### src/rtl/toggle_handshake_rx_pkg.sv
// Shared types and constants for the toggle handshake receiver.
// The default data width is shared with the matching toggle sender.
package toggle_handshake_rx_pkg;

  typedef enum logic {
    IDLE = 1'b0,
    HOLD = 1'b1
  } state_t;

  localparam int SYNC_MIN   = 2;
  localparam int SYNC_MAX   = 4;
  localparam int DEF_DATA_W = 8;

endpackage

### src/rtl/toggle_handshake_rx_if.sv
// Toggle request/ack pair plus the captured-word valid/ready stream.
// The slave modport is the receiver; the master is the sender/consumer side.
interface toggle_handshake_rx_if
  import toggle_handshake_rx_pkg::*;
#(
  parameter int DATA_W = DEF_DATA_W
);

  logic              REQ_T;
  logic [DATA_W-1:0] DATA;
  logic              ACK_T;
  logic [DATA_W-1:0] OUT_DATA;
  logic              OUT_VALID;
  logic              OUT_READY;

  modport slave (
    input  REQ_T,
    input  DATA,
    input  OUT_READY,
    output ACK_T,
    output OUT_DATA,
    output OUT_VALID
  );

  modport master (
    output REQ_T,
    output DATA,
    output OUT_READY,
    input  ACK_T,
    input  OUT_DATA,
    input  OUT_VALID
  );

endinterface

### src/rtl/toggle_handshake_rx_sync_bit.sv
// Single-bit multi-flop synchroniser, async active-low reset to 0.
// Reused for any toggle or level crossing into the local clock.
module sync_bit #(
  parameter int STAGES = 2
) (
  input  logic CLK,
  input  logic RST,
  input  logic d,
  output logic q
);

  logic [STAGES-1:0] ff;

  always_ff @(posedge CLK or negedge RST) begin
    if (!RST) ff <= '0;
    else      ff <= {ff[STAGES-2:0], d};
  end

  assign q = ff[STAGES-1];

endmodule

### src/rtl/toggle_handshake_rx.sv
// Receiving end of a 2-phase toggle handshake: detects REQ_T flips,
// captures DATA onto a valid/ready stream and returns ACK_T on accept.
module toggle_handshake_rx
  import toggle_handshake_rx_pkg::*;
#(
  parameter int DATA_W      = DEF_DATA_W,
  parameter int SYNC_STAGES = 2,
  parameter int CNT_W       = 8
) (
  input  logic             CLK,
  input  logic             RST,
  toggle_handshake_rx_if.slave hs,
  output logic [CNT_W-1:0] EVT_CNT,
  output logic             OVERRUN,
  input  logic             CLR_OVR
);

  if (SYNC_STAGES < SYNC_MIN ||
      SYNC_STAGES > SYNC_MAX) begin : g_bad
    $error("SYNC_STAGES out of range");
  end

  logic req_s;
  logic req_d;
  logic toggle_det;

  sync_bit #(
    .STAGES(SYNC_STAGES)
  ) u_sync (
    .CLK(CLK),
    .RST(RST),
    .d  (hs.REQ_T),
    .q  (req_s)
  );

  assign toggle_det = req_s ^ req_d;

  state_t            state, state_n;
  logic              ack_q, ack_n;
  logic              vld_q, vld_n;
  logic [DATA_W-1:0] dat_q, dat_n;
  logic [CNT_W-1:0]  cnt_q, cnt_n;
  logic              ovr_q, ovr_n;

  always_comb begin
    state_n = state;
    ack_n   = ack_q;
    vld_n   = vld_q;
    dat_n   = dat_q;
    cnt_n   = cnt_q;
    ovr_n   = ovr_q & ~CLR_OVR;
    unique case (state)
      IDLE: begin
        if (toggle_det) begin
          dat_n   = hs.DATA;
          vld_n   = 1'b1;
          state_n = HOLD;
        end
      end
      HOLD: begin
        if (hs.OUT_READY) begin
          vld_n   = 1'b0;
          ack_n   = ~ack_q;
          cnt_n   = cnt_q + CNT_W'(1);
          state_n = IDLE;
        end
        // sender flipped again before seeing ACK_T; set beats clear
        if (toggle_det) ovr_n = 1'b1;
      end
      default: state_n = IDLE;
    endcase
  end

  always_ff @(posedge CLK or negedge RST) begin
    if (!RST) begin
      req_d <= 1'b0;
      state <= IDLE;
      ack_q <= 1'b0;
      vld_q <= 1'b0;
      dat_q <= '0;
      cnt_q <= '0;
      ovr_q <= 1'b0;
    end else begin
      req_d <= req_s;
      state <= state_n;
      ack_q <= ack_n;
      vld_q <= vld_n;
      dat_q <= dat_n;
      cnt_q <= cnt_n;
      ovr_q <= ovr_n;
    end
  end

  assign hs.ACK_T     = ack_q;
  assign hs.OUT_VALID = vld_q;
  assign hs.OUT_DATA  = dat_q;
  assign EVT_CNT      = cnt_q;
  assign OVERRUN      = ovr_q;

endmodule
### src/flat_wrapper.sv
// flat-port wrapper written by rule: the top's interface ports become plain ports
module toggle_handshake_rx_flat import toggle_handshake_rx_pkg::*;
#(
  parameter int DATA_W      = DEF_DATA_W,
  parameter int SYNC_STAGES = 2,
  parameter int CNT_W       = 8
)
  (CLK, RST, EVT_CNT, OVERRUN, CLR_OVR, hs_REQ_T, hs_DATA, hs_OUT_READY, hs_ACK_T, hs_OUT_DATA, hs_OUT_VALID);
  toggle_handshake_rx_if #(.DATA_W(DATA_W)) hs_i ();
  input  logic CLK;
  input  logic RST;
  output logic [CNT_W-1:0] EVT_CNT;
  output logic OVERRUN;
  input  logic CLR_OVR;
  input wire logic [$bits(hs_i.REQ_T)-1:0] hs_REQ_T;
  input wire logic [$bits(hs_i.DATA)-1:0] hs_DATA;
  input wire logic [$bits(hs_i.OUT_READY)-1:0] hs_OUT_READY;
  output wire logic [$bits(hs_i.ACK_T)-1:0] hs_ACK_T;
  output wire logic [$bits(hs_i.OUT_DATA)-1:0] hs_OUT_DATA;
  output wire logic [$bits(hs_i.OUT_VALID)-1:0] hs_OUT_VALID;
  assign hs_i.REQ_T = hs_REQ_T;
  assign hs_i.DATA = hs_DATA;
  assign hs_i.OUT_READY = hs_OUT_READY;
  assign hs_ACK_T = hs_i.ACK_T;
  assign hs_OUT_DATA = hs_i.OUT_DATA;
  assign hs_OUT_VALID = hs_i.OUT_VALID;
  toggle_handshake_rx #(.DATA_W(DATA_W), .SYNC_STAGES(SYNC_STAGES), .CNT_W(CNT_W)) u_core (.CLK(CLK), .RST(RST), .hs(hs_i), .EVT_CNT(EVT_CNT), .OVERRUN(OVERRUN), .CLR_OVR(CLR_OVR));
endmodule
### config.mk
export PLATFORM = ihp-sg13g2
export DESIGN_NAME = toggle_handshake_rx_flat
export DESIGN_NICKNAME = d
export VERILOG_FILES = /design/src/rtl/toggle_handshake_rx_pkg.sv /design/src/rtl/toggle_handshake_rx_if.sv /design/src/rtl/toggle_handshake_rx_sync_bit.sv /design/src/rtl/toggle_handshake_rx.sv /design/src/flat_wrapper.sv
export SDC_FILE = /design/constraint.sdc
export NUM_CORES = 1
export LEC_CHECK = 0
export ABC_AREA = 0
export BUFFER_PORTS_ARGS = -buffer_cell sg13g2_buf_1
export CAP_MARGIN = 10
export CORE_AREA = 20 20 83 86
export DETAILED_ROUTE_END_ITERATION = 10
export DIE_AREA = 0 0 103 106
export GPL_ROUTABILITY_DRIVEN = 1
export PLACE_DENSITY = 0.75
export SYNTH_ARGS = -nofsm -noshare
export SYNTH_HDL_FRONTEND = slang
export SYNTH_SLANG_ARGS = --single-unit
### constraint.sdc
create_clock -name CLK -period 1.4 [get_ports CLK]
set_input_delay 0.42 -clock CLK [delete_from_list [all_inputs] [get_ports CLK]]
set_output_delay 0.42 -clock CLK [all_outputs]
set_load 0.05 [all_outputs]
==> run metrics, run 1 <==
CTS tree built; sw frac 0.3273; die footprint 0.01092 mm²; first-pass GRT wire length 4104 µm; CP max stage cell dfrbpq_1; Detail Route Antenna Nets 0; Leakage 123.4 nW; R2R Path Start u_core.u_sync.ff[1]; Post-synth top cells dfrbpq_1 (23), mux2_1 (8), xnor2_1 (7); fmax 922.0 MHz; post-synth top area share 0.6970; sequential fraction of design power 0.602; Tapcells 0; top_reg_cell synth dfrbpq_1; Worst setup EP type output pin; Critical Path End EVT_CNT[2]; max_slew headroom 0.9079; Crit path buffers/inverters 1; critical path data required time 0.98 ns; Inserted Clock Buffers 5; kind of critical path reg2out; # diodes 0; Post-Place Cells 97; Slew Limit Fails 0; R2R Path End u_core.hs.OUT_DATA[0]; worst hold margin 0.2072 ns; post_cts resized 0; most frequent cell after synthesis dfrbpq_1; Total GRT Usage 0.03632; largest cells by area after synthesis dfrbpq_1 (70%), mux2_1 (9.0%), xnor2_1 (6.3%); drt total wl 2590 µm; worst slew pin tran 0.2310 ns; PortBufs 31; Pint 0.001417 W; hold crit path type reg2reg; Worst-path clk slew 0.06 ns; DRT iter0 DRCs 18; Final Hold Viols 0; crit start category flop; vias per inst 5.291; share of layout cells above drive strength 1 0.04854; library cells used by synthesis 15; vias in the first global route 624; Worst EP arrival 0.66 ns; Worst path max stage delay 0.24 ns; Die W 103 µm; crit-path max FO 5; routability cong. 0.5123; Worst R2R Setup Slack 0.42 ns; synthesized instance count 63; Yosys reg bits 23; core area 0.003774 mm²; Die Ht 106 µm; run status complete, no violations; Setup Buffers After CTS 0; synth warn 1; Initial Util 0.4284; max-fanout violation count 0; DRC violations left 0; total power 0.002107 W; Post-Syn Nets 76; Pre-antenna DRT Iters 4; clock power share 0.094; MaxCap Viol Count 0; fillcell total 223; Mapped Area 0.001617 mm²; largest net degree at the start of global routing 9; WL per Instance 25.15 µm; Comb pwr share 0.304; antenna violations before repair 0; Final Setup Violations 0; fin crit share 0.7747; Clock Latency Late Sink 0.19 ns; PwrDens 1110 mW/mm²; Setup TNS Final 0 ns; vias 545; worst-case reg-to-reg path depth 3; maximum vdd drop 3766 µV; row count 16; skew final 0.004975 ns; WP depth 1; Top Ports 32; # hold bufs at CTS 0; Area growth syn-to-layout 17.40%; Worst setup startpoint u_core.EVT_CNT[2]; grt total ovfl 0; Core Util, Final 0.5029; Avg Inst Size Synth 25.66 µm²; post-layout net count 117; H-tree depth 2; sw power 0.0006895 W; crit-path cells buf_1; CTS sink count 23; sequential-to-total area share from yosys stat 0.6970; CTS max path bufs 2; RSZ-0062 raised after global routing no; Crit path max-delay family flip-flops; hpwl dp 2120 µm; Layout Cells excl Fill 103; CTS root buffer buf_2; Final Critical Period 1.085 ns; post-synth top area cell dfrbpq_1
[per-layer routing]
layer   vias to the layer above  global-route usage  wire length [µm]
Metal1                      309                   -                 -
Metal2                      234             0.09609              1491
Metal4                        0                   0                13
Metal5                        -                   0                 0
Metal3                        2             0.05530              1085
[final cells by class]
class,instances,area [µm²],area share
multi-input combinational,35,444.5,0.2342
sequential,23,1127,0.5937
clock inverter,1,5.443,0.002868
timing repair buffer,35,254.0,0.1338
inverter,4,21.77,0.01147
clock buffer,5,45.36,0.02390
[registers in the layout (all words and copies together), names as in the netlist]
name and flops:
u_core.req_d 1, u_core.OVERRUN 1, u_core.hs.OUT_VALID 1, u_core.hs.OUT_DATA 8, u_core.hs.ACK_T 1, u_core.u_sync.ff 2, u_core.EVT_CNT 8, u_core.state 1
[logic make-up after synthesis]
family,synth area share
AOI/OAI and AO/OA,0.02355
xor gates and xnor gates,0.08979
buffers and inverters,0.02806
and+or+nand+nor,0.07183
muxes,0.08979
DFF,0.6970
[power groups by stage]
stage	clock network, W	logic [W]	registers, W
after CTS	0.000205	0.000655	0.00127
after global placement	0	0.000648	0.00128
final	0.000199	0.000640	0.00127
after global routing	0.000223	0.000685	0.00129
after floorplan	0	0.000151	0.00161
after detailed placement	0	0.000652	0.00129
[how the worst min path moves through the flow]
stage | cells past startpoint | startpoint | to | slack (ns)
after floorplan | 0 | u_core.u_sync.ff[0] | u_core.u_sync.ff[1] | 0.18
after global placement | 0 | u_core.u_sync.ff[0] | u_core.u_sync.ff[1] | 0.19
after detailed placement | 0 | u_core.u_sync.ff[0] | u_core.u_sync.ff[1] | 0.19
after CTS | 0 | u_core.u_sync.ff[0] | u_core.u_sync.ff[1] | 0.21
after global routing | 0 | u_core.u_sync.ff[0] | u_core.u_sync.ff[1] | 0.21
final | 0 | u_core.u_sync.ff[0] | u_core.u_sync.ff[1] | 0.21
[per-stage QoR]
step | cell area (µm²) | setup WS [ns]
floorplan | 1617 | 0.3917
global placement | 1847 | 0.2282
global route | 1898 | 0.2682
CTS | 1898 | 0.2966
detailed placement | 1847 | 0.1952
finish | 1898 | 0.3155
[cell usage in the layout (no fill, tap or decap)]
| master | Yosys | final |
|---|---|---|
| a21oi_1 | 3 | 3 |
| a22oi_1 | 1 | 1 |
| and2_1 | 1 | 1 |
| and4_1 | 1 | 1 |
| buf_1 | 0 | 35 |
| buf_2 | 0 | 5 |
| dfrbpq_1 | 23 | 23 |
| inv_1 | 4 | 5 |
| mux2_1 | 8 | 8 |
| nand2_1 | 3 | 3 |
| nand3_1 | 3 | 3 |
| nand4_1 | 1 | 1 |
| nor2_1 | 2 | 2 |
| nor3_1 | 2 | 2 |
| xnor2_1 | 7 | 7 |
| xor2_1 | 3 | 3 |
Note: power is estimated with default switching activity, not from simulation.
==> run 2: changes to the inputs <==
- ABC_AREA: 0 -> 1
- PLACE_DENSITY: 0.75 -> 0.79
- clock period: 1.4 -> 0.89 ns (I/O delays scaled with it)
==> run metrics, run 2 <==
Die W 103 µm; hpwl dp 2439 µm; WP depth 1; Post-Syn Nets 100; Clock Latency Late Sink 0.20 ns; skew final 0.01001 ns; Pre-antenna DRT Iters 4; share of layout cells above drive strength 1 0.2667; first-pass GRT wire length 4780 µm; Post-synth top cells dfrbpq_1 (23), inv_1 (16), nand2_1 (13); Worst setup EP type output pin; PortBufs 31; Slew Limit Fails 0; Die Ht 106 µm; Worst setup startpoint u_core.EVT_CNT[6]; worst slew pin tran 0.1957 ns; sequential-to-total area share from yosys stat 0.6735; synth warn 1; post-placement cell area 0.001981 mm²; R2R Path Start u_core.EVT_CNT[0]; H-tree depth 2; crit-path cells buf_4; max_slew headroom 0.9219; post-route design area 0.002103 mm²; vias in the first global route 745; Yosys reg bits 23; synthesized instance count 87; die footprint 0.01092 mm²; fillcell total 208; max-fanout violation count 0; Final Critical Period 0.8451 ns; CTS sink count 23; critical path data required time 0.62 ns; antenna violations before repair 0; Worst R2R Setup Slack 0.05 ns; fmax 1183 MHz; most frequent cell after synthesis dfrbpq_1; Crit path max-delay family flip-flops; worst-case reg-to-reg path depth 4; DRT iter0 DRCs 27; Tapcells 0; top_reg_cell synth dfrbpq_1; CTS tree built; # hold bufs at CTS 0; HP Start hs_REQ_T; grt total ovfl 0; Worst EP arrival 0.58 ns; RSZ-0062 raised after global routing yes; vias 707; Initial Util 0.4433; Setup TNS Final 0 ns; Inserted Clock Buffers 5; post-synth top area share 0.6735; kind of critical path reg2out; DRC violations left 0; largest net degree at the start of global routing 9; MaxCap Viol Count 0; Critical Path End EVT_CNT[6]; fin crit share 0.9496; largest cells by area after synthesis dfrbpq_1 (67%), nand2_1 (5.6%), o21ai_1 (5.4%); Final Hold Viols 0; drt total wl 3095 µm; CP max stage cell dfrbpq_1; library cells used by synthesis 17; crit start category flop; WL per Instance 22.93 µm; vias per inst 5.237; PwrDens 1597 mW/mm²; crit-path max FO 4; Area growth syn-to-layout 25.70%; Detail Route Antenna Nets 0; Total GRT Usage 0.04248; Crit path buffers/inverters 1; CTS max path bufs 2; hold crit path type in2reg; post-synth top area cell dfrbpq_1; core area 0.003774 mm²; most frequent cells in the layout buf_2 (24), buf_1 (20), dfrbpq_1 (18); Worst path max stage delay 0.23 ns; Worst-path clk slew 0.07 ns; Final Setup Violations 0; row count 16; routability cong. 0.5652; post-layout net count 147; Top Ports 32; maximum vdd drop 5945 µV; Avg Inst Size Synth 19.23 µm²; CTS root buffer buf_2; most common cell after layout, fill and taps aside buf_2; R2R Path End u_core.EVT_CNT[5]; run status complete, no violations; Leakage 115.3 nW; Mapped Area 0.001673 mm²; # diodes 0
run 2: cell types whose count changed in the layout (fill, tap and decap cells not counted), sizes merged, moves of 8 or more:
| cell | before | now |
|---|---|---|
| inv | 5 | 17 |
| buf | 40 | 48 |
| nand2 | 3 | 15 |
| o21ai | 0 | 10 |
| mux2 | 8 | 0 |
run 2: cell type report:
class,count,area [µm²],area share
Clock buffer,7,59.88,0.02847
Clock inverter,1,5.443,0.002588
Inverter,16,87.09,0.04142
Multi-Input combinational cell,47,444.5,0.2114
Sequential cell,23,1136,0.5401
Timing Repair Buffer,41,370.1,0.1760
run 2: what timing repair did:
item	CTS	global route
setup buffers	0	1
gates resized for setup	17	6
endpoints found under the setup margin	17	9
run 2: through the flow:
step                      setup WS, ns  hold WS, ns  instances  utilization  power, W
after floorplan                0.02108       0.1836         87            -  0.002648
after global placement         0.01062       0.1855        126       0.5250  0.002905
after detailed placement      -0.02926       0.1842        126       0.5250  0.002942
after CTS                     0.002347       0.1285        134       0.5505  0.003354
after global routing         -0.003177       0.1052        135       0.5572  0.003504
final                          0.04487       0.1370        135       0.5572  0.003358
run 2: worst min path at each step:
| stage | end | slack [ns] | cells after the start |
|---|---|---|---|
| after floorplan | u_core.u_sync.ff[1] | 0.18 | 0 |
| after global placement | u_core.u_sync.ff[1] | 0.19 | 0 |
| after detailed placement | u_core.u_sync.ff[1] | 0.18 | 0 |
| after CTS | u_core.u_sync.ff[0] | 0.13 | 1 |
| after global routing | u_core.u_sync.ff[0] | 0.11 | 1 |
| final | u_core.u_sync.ff[0] | 0.14 | 1 |
run 2: power breakdown:
part / switching (W) / total, W / internal [W]
Sequential: 0.000139 / 0.00194 / 0.00180
Clock: 0.000214 / 0.000354 / 0.000141
Combinational: 0.000738 / 0.00106 / 0.000323
Total: 0.00109 / 0.00336 / 0.00227
run 2: logic make-up (layout without fill, tap and decap cells):
kind of cell              count (synthesis)  in the layout  synth area share
and+or+nand+nor                          28             28            0.1464
DFF                                      23             23            0.6735
buffers and inverters                    17             65           0.06074
AOI/OAI and AO/OA                        14             14           0.07592
xor gates and xnor gates                  5              5           0.04338
run 2: metal layers:
| metal | up-vias | GRT usage | wire, µm |
|---|---|---|---|
| Metal1 | 386 | - | - |
| Metal2 | 304 | 0.1094 | 1603 |
| Metal3 | 17 | 0.06517 | 1406 |
| Metal4 | 0 | 0.002299 | 86 |
| Metal5 | - | 0 | 0 |
